==> config.mk <==
export PLATFORM = ihp-sg13g2
export DESIGN_NAME = mem_wb_stage
export DESIGN_NICKNAME = d
export VERILOG_FILES = /design/src/rtl/mem_wb_pkg.sv /design/src/rtl/memwb_reg.sv /design/src/rtl/mem_wb_stage.sv
export SDC_FILE = /design/constraint.sdc
export NUM_CORES = 1
export LEC_CHECK = 0
export ABC_AREA = 1
export BUFFER_PORTS_ARGS = -buffer_cell sg13g2_buf_2
export CAP_MARGIN = 30
export CORE_ASPECT_RATIO = 0.9
export CORE_MARGIN = 25
export CORE_UTILIZATION = 40
export CTS_CLUSTER_SIZE = 4
export DETAILED_ROUTE_END_ITERATION = 8
export PLACE_DENSITY = 0.74
export SKIP_CTS_REPAIR_TIMING = 1
export SKIP_LAST_GASP = 1
export SYNTH_ARGS = -nofsm -noshare
export SYNTH_HDL_FRONTEND = slang
export SYNTH_SLANG_ARGS = --single-unit
==> constraint.sdc <==
create_clock -name clk_i -period 1.8 [get_ports clk_i]
set_clock_uncertainty 0.05 [all_clocks]
set_input_delay 0.18 -clock clk_i [delete_from_list [all_inputs] [get_ports clk_i]]
set_output_delay 0.18 -clock clk_i [all_outputs]
set_load 0.05 [all_outputs]
==> src/rtl/mem_wb_pkg.sv <==
// mem_wb_pkg: shared types for the MEM stage and MEM/WB register.
// Holds FSM state enum, default widths and the MEM/WB bundle.
package mem_wb_pkg;

   localparam int PKG_DATA_W  = 32;
   localparam int PKG_RADDR_W = 5;

   typedef enum logic {
      IDLE,
      WAIT
   } state_e;

   typedef struct packed {
      logic                   memtoreg;
      logic                   regwrite;
      logic [PKG_DATA_W-1:0]  alu;
      logic [PKG_DATA_W-1:0]  rdata;
      logic [PKG_RADDR_W-1:0] rd_addr;
   } memwb_t;

endpackage

==> src/rtl/memwb_reg.sv <==
// memwb_reg: MEM/WB pipeline register with bubble and load control.
// Ports: clk_i, rst_i, bubble_i, rdata_en_i, d_i (next), q_o (held).
module memwb_reg
   import mem_wb_pkg::*;
(
   input  logic   clk_i,
   input  logic   rst_i,
   input  logic   bubble_i,
   input  logic   rdata_en_i,
   input  memwb_t d_i,
   output memwb_t q_o
);

   // A bubble kills only the control bits; data fields keep their
   // last value so write-back sees stable (but unused) operands.
   always_ff @(posedge clk_i or posedge rst_i) begin
      if (rst_i) begin
         q_o <= '0;
      end else if (bubble_i) begin
         q_o.regwrite <= 1'b0;
         q_o.memtoreg <= 1'b0;
      end else begin
         q_o.memtoreg <= d_i.memtoreg;
         q_o.regwrite <= d_i.regwrite;
         q_o.alu      <= d_i.alu;
         q_o.rd_addr  <= d_i.rd_addr;
         if (rdata_en_i) begin
            q_o.rdata <= d_i.rdata;
         end
      end
   end

endmodule

==> src/rtl/mem_wb_stage.sv <==
// mem_wb_stage: MEM stage with dmem req/ack, stall, PCSrc, MEM/WB reg.
// In: EX/MEM controls, alu_i, rt_i, rd_addr_i, dmem ack/rdata.
// Out: dmem req/we/addr/wdata, stall_o, pcsrc_o, err_o, MEM/WB fields.
// Optional MEM_TIMEOUT_EN: abort a WAIT after TIMEOUT_CYC cycles.
module mem_wb_stage
   import mem_wb_pkg::*;
#(
   parameter int DATA_W      = PKG_DATA_W,
   parameter int RADDR_W     = PKG_RADDR_W,
   parameter int TIMEOUT_CYC = 16
) (
   input  logic               clk_i,
   input  logic               rst_i,
   input  logic               memread_i,
   input  logic               memwrite_i,
   input  logic               branch_i,
   input  logic               zero_i,
   input  logic               memtoreg_i,
   input  logic               regwrite_i,
   input  logic [DATA_W-1:0]  alu_i,
   input  logic [DATA_W-1:0]  rt_i,
   input  logic [RADDR_W-1:0] rd_addr_i,
   output logic               dmem_req_o,
   output logic               dmem_we_o,
   output logic [DATA_W-1:0]  dmem_addr_o,
   output logic [DATA_W-1:0]  dmem_wdata_o,
   input  logic               dmem_ack_i,
   input  logic [DATA_W-1:0]  dmem_rdata_i,
   output logic               stall_o,
   output logic               pcsrc_o,
   output logic               err_o,
   output logic               memtoreg_o,
   output logic               regwrite_o,
   output logic [DATA_W-1:0]  alu_o,
   output logic [DATA_W-1:0]  rdata_o,
   output logic [RADDR_W-1:0] rd_addr_o
);

   state_e state_q;
   state_e state_d;
   logic   access;
   logic   ack_v;
   logic   abort;
   logic   stall;
   logic   rd_load;
   memwb_t wb_d;
   memwb_t wb_q;

   assign access = memread_i | memwrite_i;
   // An ack without an access is stray and must not move the FSM.
   assign ack_v  = access & dmem_ack_i;

`ifdef MEM_TIMEOUT_EN
   localparam int CNT_W = $clog2(TIMEOUT_CYC + 1);
   localparam logic [CNT_W-1:0] CNT_MAX = CNT_W'(TIMEOUT_CYC);

   logic [CNT_W-1:0] cnt_q;
   logic             err_q;

   always_ff @(posedge clk_i or posedge rst_i) begin
      if (rst_i) begin
         cnt_q <= '0;
      end else if (state_q == WAIT) begin
         if (cnt_q != CNT_MAX) begin
            cnt_q <= cnt_q + 1'b1;
         end
      end else begin
         cnt_q <= '0;
      end
   end

   assign abort = (state_q == WAIT) && (cnt_q == CNT_MAX);

   always_ff @(posedge clk_i or posedge rst_i) begin
      if (rst_i) begin
         err_q <= 1'b0;
      end else if (abort) begin
         err_q <= 1'b1;
      end
   end

   assign err_o = err_q;
`else
   logic unused_tmo;
   assign unused_tmo = |TIMEOUT_CYC;
   assign abort      = 1'b0;
   assign err_o      = 1'b0;
`endif

   always_ff @(posedge clk_i or posedge rst_i) begin
      if (rst_i) begin
         state_q <= IDLE;
      end else begin
         state_q <= state_d;
      end
   end

   always_comb begin
      state_d = state_q;
      case (state_q)
         IDLE: begin
            if (access && !dmem_ack_i) begin
               state_d = WAIT;
            end
         end
         WAIT: begin
            if (ack_v || abort || !access) begin
               state_d = IDLE;
            end
         end
         default: state_d = IDLE;
      endcase
   end

   assign stall = access & ~dmem_ack_i & ~abort & ~rst_i;

   assign stall_o      = stall;
   assign dmem_req_o   = access & ~abort & ~rst_i;
   assign dmem_we_o    = memwrite_i;
   assign dmem_addr_o  = alu_i;
   assign dmem_wdata_o = rt_i;
   // Branches never touch memory, so no stall gating is needed.
   assign pcsrc_o      = branch_i & zero_i;

   // Read+write together is a store: load data is not captured.
   assign rd_load = memread_i & ~memwrite_i & dmem_ack_i;

   always_comb begin
      wb_d          = '0;
      wb_d.memtoreg = memtoreg_i;
      wb_d.regwrite = regwrite_i;
      wb_d.alu      = alu_i;
      wb_d.rdata    = dmem_rdata_i;
      wb_d.rd_addr  = rd_addr_i;
   end

   memwb_reg u_memwb_reg (
      .clk_i      (clk_i),
      .rst_i      (rst_i),
      .bubble_i   (stall | abort),
      .rdata_en_i (rd_load),
      .d_i        (wb_d),
      .q_o        (wb_q)
   );

   assign memtoreg_o = wb_q.memtoreg;
   assign regwrite_o = wb_q.regwrite;
   assign alu_o      = wb_q.alu;
   assign rdata_o    = wb_q.rdata;
   assign rd_addr_o  = wb_q.rd_addr;

endmodule

* Word-level counts from Yosys, hierarchy flattened
Cells that the tools add are included.
** Word-level totals
- Logic and storage cells :: 18
- Register bits after elaboration :: 71
- Input port bits :: 110
** Cells by class
- Reductions and logical operators :: 1
- Multiplexer cells :: 1
- Bitwise gates (word level) :: 11
** Operators by type and width (number)
- 1-bit bitwise AND :: 6
- 1-bit NOT :: 4
- 2-bit two-way mux :: 1
- 2-bit AND reduction :: 1
- 1-bit OR :: 1

* Longest topological paths before layout
Gate-level depths: netlist (run 1).
- Word-level depth :: 5
- Mapped depth :: 7

* Hierarchy
A second synthesis (run 1) with hierarchy kept.
** Unflattened totals
- Cells, all modules :: 376
- Area, all modules :: 6125.4 um2
** Modules (own cells, without submodules)
- memwb_reg :: cells an instance 302, instances 1, sequential area each 3478.2 um2, area each 5573.8 um2
- mem_wb_stage :: cells an instance 74, instances 1, sequential area each 0.0 um2, area each 551.6 um2

* Worst setup path after synthesis (run 1)
OpenSTA, ideal clock, no wires.
- Kind :: input to register
- Start :: in rst_i
- End :: reg u_memwb_reg.q_o[0] (netlist bit)
- Arrival :: 1.422 ns
- Slack :: 0.207 ns
- Required time :: 1.629 ns
- Cell stages on the path :: 5
- Path through :: inv_2 > nor2b_2 > buf_1 > nand3_1 > nand2_1
** Between the ends
- Word-level cells in the longest chain between the ends :: 2
** RTL lines
- start: declaration :: line mem_wb_stage.sv:13 : input logic rst_i,
- 1-bit NOT :: line mem_wb_stage.sv:115 : assign stall = access & ~dmem_ack_i & ~abort & ~rst_i;
- 1-bit bitwise AND :: line mem_wb_stage.sv:115
- end: declaration :: line memwb_reg.sv:11 : output memwb_t q_o
No other way between the ends.
A chain may end at the register's enable or synchronous reset.

* Worst setup path after layout (run 1)
- Start :: in rst_i
- End :: out stall_o
** Between the ends
- Word-level cells in the longest chain between the ends :: 2
** RTL lines
- 1-bit NOT :: line mem_wb_stage.sv:115
- 1-bit bitwise AND :: line mem_wb_stage.sv:115
- end: declaration :: line mem_wb_stage.sv:29 : output logic stall_o,
No other way between the ends.

==> run_results.csv, run 1 <==
group,metric,value,unit
timing,drv_fanout,1,
clock_network,cts_max_level,4,
critical_path,crit_arrival,1050,ps
drt,drt_iter0_drc,193,
critical_path,path_max_fanout,8,
power,p_comb_frac,0.204,
critical_path,start_kind,"input pin",
power,vdd_drop_max,11.0,mV
floorplan,fp.dieH,164,um
clock_network,cts_buffers,17,
cells_and_area,drive_gt1_frac,0.336,
drt,drc,0,
timing,tightest_slew,246,ps
power,p_switching,0.00108,W
clock_network,clkTransAtPathRegs,30,ps
cells_and_area,n_fill_cell,700,
min_path,holdCritPathClass,"in -> reg",
timing,hold_ws,-2.66,ps
power,powerDensity,508,nW/um^2
critical_path,setup.worst_path.class,"in -> out",
clock_network,cts_root_buf,"buf_4",
timing,period_share,0.710,
cells_and_area,nets,708,
cells_and_area,fin_cells,605,
power,leakage,405,nW
status,outcome,"finished with violations",
power,p_int,0.00331,W
synth,netlist_area,5820,sq um
global_route,grt_pass1_vias,2904,
clock_network,clock_latency,320,ps
cells_and_area,diodes,0,
critical_path,required,1570,ps
timing,hold_violations,1,
floorplan,die-width,177,um
drt,routed-via-count,3055,
critical_path,slowest_stage,"nand2_1",
timing,setup_viol,0,
drt,wirelength,16.8,mm
synth,syn_inst,375,
clock_network,cts.sink_count,71,
synth,synthDistinctLibCells,15,
timing,relSlewSlack,0.902,
power,power.share.switching,0.246,
cells_and_area,largest_reg_flops,71,
floorplan,tap_cells,0,
placed_design,dp_hpwl,12.8,mm
drt,drt.antenna.violating_nets,0,
placed_design,dp_cells,510,
floorplan,pin_count,250,
timing,fin_tns_setup,0,ps
global_route,grt_use_total,0.0683,
critical_path,critPathCaptureType,"primary output",
critical_path,path_buf_inv,4,
clock_network,cts_tree,"built",
floorplan,start_util,0.419,
global_route,grt-ovfl-total,0,
synth,ys_seq_area_frac,0.597,
synth,syn_area_per_cell,15.5,sq um
critical_path,cp_common_cell,"buf_2",
clock_network,clk_path_buf_depth,2,
cells_and_area,top_register,"u_memwb_reg.q_o",
power,clkPwrFrac,0.252,
synth,synth_largest_area_cell,"dfrbpq_1",
status,violations,"hold timing, fanout limit",
job,max_cap_viol_count,0,
cells_and_area,area_growth,48.4,%
timing,fmax,0.783,GHz
timing,fin_crit,1280,ps
synth,ys_ff_latch,71,
timing,rsz0062_at_grt,"false",
synth,yosysMostFrequentCell,"nand2_1",
power,seq_power_share,0.544,
synth,ys_top_cells_by_area,"dfrbpq_1, nand2_1, buf_1",
placed_design,port_buffers,184,
placed_design,place.gp.congestion,0.576,
global_route,grt_max_degree,17,
global_route,grt_antenna_before_repair,0,
critical_path,path_delay_family,"simple AND/OR/NAND/NOR gates",
synth,yosysWarningCount,1,
synth,synth_top_area_share,0.597,
cells_and_area,reg_top3,"u_memwb_reg.q_o: 71 flops",
drt,wl_per_cell,27.7,um
global_route,grt_pass1_wl,21.7,mm
synth,syn_nets,485,
timing,drv_slew,0,
synth,synth_common_cells,"nand2_1, buf_1, dfrbpq_1",
floorplan,rows,29,
drt,avgViaCountPerCell,5.05,
drt,firstDrtPassIters,4,
critical_path,slowest_delay,250,ps
synth,synthFlopType,"dfrbpq_1",
floorplan,design.core.area,13900,sq um
floorplan,dieArea,29100,sq um
critical_path,crit_chain,"buf_2 > inv_2 > nor2b_2 > nand2_1 > inv_1 > buf_2",
## through the flow
step	area, sq um	util	total power [W]	setup slack [ps]
3_5_place_dp	7070	0.509	0.00321	386
3_3_place_gp	7070	0.509	0.00320	448
2_1_floorplan	5820	-	0.00300	207
5_1_grt	8640	0.622	0.00455	412
6_report	8640	0.622	0.00439	522
4_1_cts	7520	0.541	0.00433	508
## logic make-up after synthesis
| group | share of synthesized area |
|---|---|
| simple gates | 0.201 |
| buf+inv | 0.151 |
| flops | 0.597 |
| compound gates | 0.0498 |
| other cells | 0.00125 |
## worst min-delay path, stage by stage
cell and delay [ps]:
buf_2 70, nand2_1 40, nand2_1 40
## layout by cell type, fill, tap and decap left out, types with 2 or more instances in the layout
cell             n
buf_1           36
buf_2          184
buf_8           16
dfrbpq_1        71
dlygate4sd3_1   69
inv_1           44
nand2_1        108
nand3_1         37
nor2b_1          2
o21ai_1         32
## power by group through the flow
stage               registers, W  logic [W]  clock network [W]
finish                   0.00239   0.000896            0.00111
detailed placement       0.00240   0.000808                  0
global route             0.00240   0.000952            0.00120
floorplan                0.00270   0.000301                  0
CTS                      0.00239   0.000809            0.00113
global placement         0.00240   0.000795                  0
## final cells by class
cell class,count,area [sq um],area share
Sequential cell,71,3480,0.402
Clock buffer,17,392,0.0453
Multi-Input combinational cell,182,1460,0.169
Inverter,36,198,0.0229
Timing Repair Buffer,289,3060,0.354
Tie cell,1,7.26,0.000840
Clock inverter,9,49.0,0.00567
## worst paths after layout
path	from	to	slack [ps]	depth (start not counted)
worst max-delay path	rst_i	stall_o	520	6
worst min-delay path	alu_i[20]	u_memwb_reg.q_o[57]$_DFFE_PP0N_	-3	3
worst max register to register	u_memwb_reg.q_o[53]$_DFFE_PP0N_	u_memwb_reg.q_o[53]$_DFFE_PP0N_	1270	2
worst min register to register	u_memwb_reg.q_o[15]$_DFFE_PP0P_	u_memwb_reg.q_o[15]$_DFFE_PP0P_	240	2
max in group asynchronous	rst_i	u_memwb_reg.q_o[58]$_DFFE_PP0N_	850	5
min in group asynchronous	rst_i	u_memwb_reg.q_o[0]$_DFFE_PP0N_	30	2
## layer usage
layer,track usage,routed length [um],vias to the layer above
Metal5,0,0,-
Metal3,0.108,6880,66
Metal1,-,-,1606
Metal4,0.00313,260,0
Metal2,0.170,9640,1383
(Power assumes the default switching activity.)
==> run 2: changes to the inputs <==
clock period = 1.3 ns   (was 1.8 ns; I/O delays follow)
==> run_results.csv, run 2 (synthesis gave the netlist of run 1 again) <==
group,metric,value,unit
critical_path,timing.rr.end,"u_memwb_reg.q_o[67]$_DFFE_PP0N_",
clock_network,cts_max_level,4,
placed_design,place.gp.congestion,0.584,
cells_and_area,reg_top3,"u_memwb_reg.q_o: 71 flops",
cells_and_area,largest_reg_flops,71,
critical_path,critPathLaunch,"rst_i",
critical_path,start_kind,"input pin",
timing,rsz0062_at_grt,"false",
timing,relSlewSlack,0.903,
global_route,grt_pass1_wl,21.8,mm
timing,setup_viol,0,
drt,metal3RoutedLength,7.21,mm
clock_network,clkTransAtPathRegs,30,ps
timing,fin_tns_setup,0,ps
cells_and_area,nets,717,
critical_path,crit_arrival,880,ps
cells_and_area,fin_cells,614,
drt,avgViaCountPerCell,5.07,
drt,drc,0,
floorplan,fp.dieH,164,um
critical_path,r2r-start,"u_memwb_reg.q_o[67]$_DFFE_PP0N_",
timing,period_share,0.818,
critical_path,cp_common_cell,"buf_2",
timing,fmax,0.941,GHz
clock_network,cts_tree,"built",
timing,hold_violations,0,
drt,metal4WireLength,318,um
global_route,grt_pass1_vias,2942,
drt,wl_per_cell,28.2,um
placed_design,port_buffers,184,
placed_design,dp_hpwl,13.0,mm
timing,fin_crit,1060,ps
drt,drt_iter0_drc,187,
drt,wirelength,17.3,mm
drt,routed-via-count,3110,
power,p_total,0.00613,W
floorplan,rows,29,
floorplan,start_util,0.419,
timing,drv_slew,0,
timing,tightest_slew,243,ps
floorplan,dieArea,29100,sq um
critical_path,crit_chain,"buf_2 > inv_4 > nor2b_2 > nand2_1 > buf_8 > inv_1 > buf_2",
cells_and_area,drive_gt1_frac,0.340,
clock_network,clock_latency,330,ps
floorplan,die-width,177,um
global_route,grt_antenna_before_repair,0,
critical_path,regToRegSetupSlack,780,ps
floorplan,design.core.area,13900,sq um
clock_network,cts_buffers,17,
placed_design,dp_cells,517,
critical_path,r2r_cells,2,
cells_and_area,layout.cells.most_common,"buf_2",
power,leakage,397,nW
status,outcome,"finished with violations",
cells_and_area,area_growth,50.3,%
floorplan,pin_count,250,
min_path,holdCritPathClass,"in -> reg",
cells_and_area,most-common-layout-cells,"buf_2, nand2_1, dlygate4sd3_1, dfrbpq_1, inv_1",
critical_path,setup.worst_path.class,"in -> out",
power,powerDensity,700,nW/um^2
min_path,hp-start,"dmem_ack_i",
status,violations,"fanout limit",
clock_network,clk_path_buf_depth,2,
critical_path,slowest_delay,170,ps
critical_path,path_max_fanout,8,
global_route,grt-ovfl-total,0,
critical_path,slowest_stage,"nor2b_2",
clock_network,cts.sink_count,71,
floorplan,tap_cells,0,
critical_path,required,1120,ps
timing,drv_fanout,1,
global_route,grt_max_degree,17,
power,vdd_drop_max,21.4,mV
critical_path,critPathCaptureType,"primary output",
clock_network,cts_root_buf,"buf_4",
drt,wl_metal2,9.81,mm
global_route,grt_use_total,0.0696,
job,max_cap_viol_count,0,
drt,firstDrtPassIters,4,
critical_path,crit_path_end,"stall_o",
drt,drt.antenna.violating_nets,0,
cells_and_area,diodes,0,
cells_and_area,top_register,"u_memwb_reg.q_o",
## run 2: cell types whose count changed in the layout (fill, tap and decap cells not counted)
cell and delta:
buf_1 +1, buf_8 +1, inv_4 +1, inv_2 -1, dlygate4sd3_1 +2, buf_2 +5
## run 2: metal layers
| metal | part of all wire | global-route usage |
|---|---|---|
| Metal3 | 0.42 | 0.112 |
| Metal2 | 0.57 | 0.172 |
| Metal4 | 0.018 | 0.00203 |
| Metal5 | 0 | 0 |
## run 2: stage by stage
stage                     hold WS (ps)  instance area [sq um]   util  setup slack [ps]
final                             98.0                   8750  0.630               237
after global routing              93.3                   8750  0.630               163
after CTS                         -110                   7600  0.547               230
after detailed placement           210                   7150  0.515               197
after global placement             210                   7150  0.514               257
after floorplan                    170                   5830      -              68.2
## run 2: critical path: cells and delay by family
| family | cells | cell delay, ps |
|---|---|---|
| buffers and inverters | 5 | 460 |
| AND/OR/NAND/NOR | 2 | 300 |
## run 2: worst min path at each step
stage / end / slack, ps / cells past startpoint
after global routing: u_memwb_reg.q_o[3]$_DFFE_PP0N_ / 90 / 5
after floorplan: u_memwb_reg.q_o[69]$_DFF_PP0_ / 170 / 1
after detailed placement: dmem_wdata_o[17] / 210 / 0
after CTS: u_memwb_reg.q_o[70]$_DFF_PP0_ / -110 / 2
final: u_memwb_reg.q_o[64]$_DFFE_PP0N_ / 100 / 4
after global placement: dmem_wdata_o[17] / 210 / 0
## run 2: area by class of cell
| cell class | count | area [sq um] |
|---|---|---|
| sequential | 71 | 3480 |
| tie | 1 | 7.26 |
| clock inverter | 9 | 49.0 |
| inverter | 36 | 201 |
| clock buffer | 17 | 392 |
| timing repair buffer | 298 | 3170 |
| fill | 704 | 5140 |
| multi-input combinational | 182 | 1460 |
## run 2: where the power goes
part	internal [W]	total, W	switching [W]
sequential	0.00322	0.00331	0.0000837
clock	0.000947	0.00155	0.000605
combinational	0.000430	0.00127	0.000837
==> run 3: changes to the inputs <==
CORE_UTILIZATION = 39   (was 40)
PLACE_DENSITY = 0.75   (was 0.74)
clock period = 0.93 ns   (was 1.3 ns; I/O delays follow)
==> run_results.csv, run 3 (synthesis gave the netlist of run 1 again) <==
group,metric,value,unit
status,outcome,"finished with violations",
status,violations,"fanout limit",
power,power.share.switching,0.246,
timing,rsz0062_at_grt,"true",
critical_path,slowest_delay,150,ps
cells_and_area,top_register,"u_memwb_reg.q_o",
critical_path,slowest_stage,"buf_2",
placed_design,dp_cells,523,
power,p_int,0.00647,W
timing,fmax,1.13,GHz
clock_network,cts.sink_count,71,
placed_design,place_ws,-24.7,ps
drt,metal4WireLength,404,um
global_route,grt_antenna_before_repair,0,
clock_network,cts_root_buf,"buf_4",
cells_and_area,largest_reg_flops,71,
critical_path,start_kind,"input pin",
drt,drt_iter0_drc,180,
drt,drc,0,
cells_and_area,fin_util,0.620,
drt,metal3RoutedLength,7.21,mm
power,clkPwrFrac,0.251,
cells_and_area,diodes,0,
cells_and_area,area_growth,54.7,%
clock_network,cts_buffers,17,
drt,wirelength,17.3,mm
power,powerDensity,952,nW/um^2
clock_network,clk_path_buf_depth,2,
floorplan,die-width,179,um
placed_design,place.gp.congestion,0.596,
floorplan,fp.dieH,166,um
global_route,grt-ovfl-total,0,
floorplan,design.core.area,14500,sq um
floorplan,tap_cells,0,
critical_path,required,790,ps
placed_design,port_buffers,184,
timing,relSlewSlack,0.907,
critical_path,setup.worst_path.class,"in -> out",
power,vdd_drop_max,12.5,mV
drt,wl_metal2,9.66,mm
floorplan,rows,30,
power,p_total,0.00858,W
critical_path,path_delay_family,"buffers and inverters",
timing,hold_violations,0,
drt,avgViaCountPerCell,4.99,
cells_and_area,fin_cells,620,
floorplan,pin_count,250,
critical_path,path_buf_inv,5,
cells_and_area,drive_gt1_frac,0.360,
power,p_comb_frac,0.211,
timing,tightest_slew,233,ps
cells_and_area,most-common-layout-cells,"buf_2, nand2_1, dlygate4sd3_1, dfrbpq_1, inv_1",
cells_and_area,n_fill_cell,725,
drt,drt.antenna.violating_nets,0,
placed_design,dp_hpwl,13.0,mm
floorplan,dieArea,29700,sq um
critical_path,path_max_fanout,7,
global_route,grt_pass1_vias,2994,
global_route,grt_max_degree,17,
clock_network,clkTransAtPathRegs,30,ps
timing,drv_fanout,1,
cells_and_area,nets,723,
cells_and_area,layout.cells.most_common,"buf_2",
floorplan,start_util,0.401,
drt,routed-via-count,3093,
clock_network,cts_max_level,4,
critical_path,cp_common_cell,"buf_2",
timing,drv_slew,0,
timing,fin_crit,888,ps
drt,wl_per_cell,27.9,um
power,p_switching,0.00211,W
cells_and_area,regArea,3480,sq um
global_route,grt_use_total,0.0690,
cells_and_area,reg_top3,"u_memwb_reg.q_o: 71 flops",
min_path,holdCritPathClass,"in -> reg",
clock_network,clock_latency,320,ps
timing,setup_slack,41.9,ps
critical_path,crit_arrival,750,ps
power,leakage,431,nW
critical_path,critPathCaptureType,"primary output",
drt,firstDrtPassIters,4,
critical_path,crit_chain,"buf_2 > inv_8 > nor2b_2 > nand2_1 > buf_8 > inv_2 > buf_2",
clock_network,cts_tree,"built",
timing,period_share,0.955,
global_route,grt_pass1_wl,22.2,mm
power,seq_power_share,0.539,
timing,setup_viol,0,
job,max_cap_viol_count,0,
cells_and_area,multi_input_area,1460,sq um
-- run 3: cell types whose count changed in the layout (fill, tap and decap cells not counted) --
cell,previous run,this run
buf_8,17,26
buf_1,37,30
buf_4,1,3
buf_16,0,1
buf_2,189,190
inv_1,44,43
inv_2,0,1
inv_4,1,0
inv_8,0,1
-- run 3: path summary, 6_finish.rpt --
check	slack, ps	from	to	cells past startpoint
setup / recovery	40	rst_i	stall_o	7
hold / removal	30	dmem_ack_i	u_memwb_reg.q_o[33]$_DFFE_PP0P_	4
setup reg to reg	420	u_memwb_reg.q_o[47]$_DFFE_PP0N_	u_memwb_reg.q_o[47]$_DFFE_PP0N_	2
hold reg to reg	240	u_memwb_reg.q_o[25]$_DFFE_PP0P_	u_memwb_reg.q_o[25]$_DFFE_PP0P_	2
max in group asynchronous	450	rst_i	u_memwb_reg.q_o[6]$_DFFE_PP0P_	4
min in group asynchronous	50	rst_i	u_memwb_reg.q_o[60]$_DFFE_PP0N_	3
-- run 3: metal layers --
layer | up-vias | global-route usage | share of wire
Metal1 | 1634 | - | -
Metal5 | - | 0 | 0
Metal4 | 0 | 0.00252 | 0.023
Metal2 | 1391 | 0.166 | 0.56
Metal3 | 68 | 0.112 | 0.42
-- run 3: through the flow --
stage	setup TNS [ps]	hold WS (ps)	area, sq um
4_1_cts	0	-147	7830
5_1_grt	-20.6	20.0	9010
3_3_place_gp	0	136	7390
3_5_place_dp	-121	136	7390
6_report	0	32.9	9010
2_1_floorplan	0	133	5840
-- run 3: worst min-delay path, cell delays in order --
cell and delay (ps):
buf_2 60, nand3b_1 60, buf_8 100, o21ai_1 50
-- run 3: final cells by class --
cell class,count,area share
inverters,36,0.0234
clock inverters,9,0.00544
flip-flops and latches,71,0.386
repair buffers,304,0.379
multi-input cells,182,0.162
clock buffers,17,0.0435
tie cells,1,0.000806
-- run 3: power by group through the flow --
| stage | Clock (W) | Sequential (W) | Combinational [W] |
|---|---|---|---|
| final | 0.00215 | 0.00462 | 0.00181 |
| after CTS | 0.00218 | 0.00462 | 0.00162 |
| after global routing | 0.00232 | 0.00465 | 0.00192 |
| after detailed placement | 0 | 0.00465 | 0.00162 |
| after global placement | 0 | 0.00464 | 0.00160 |
| after floorplan | 0 | 0.00522 | 0.000585 |
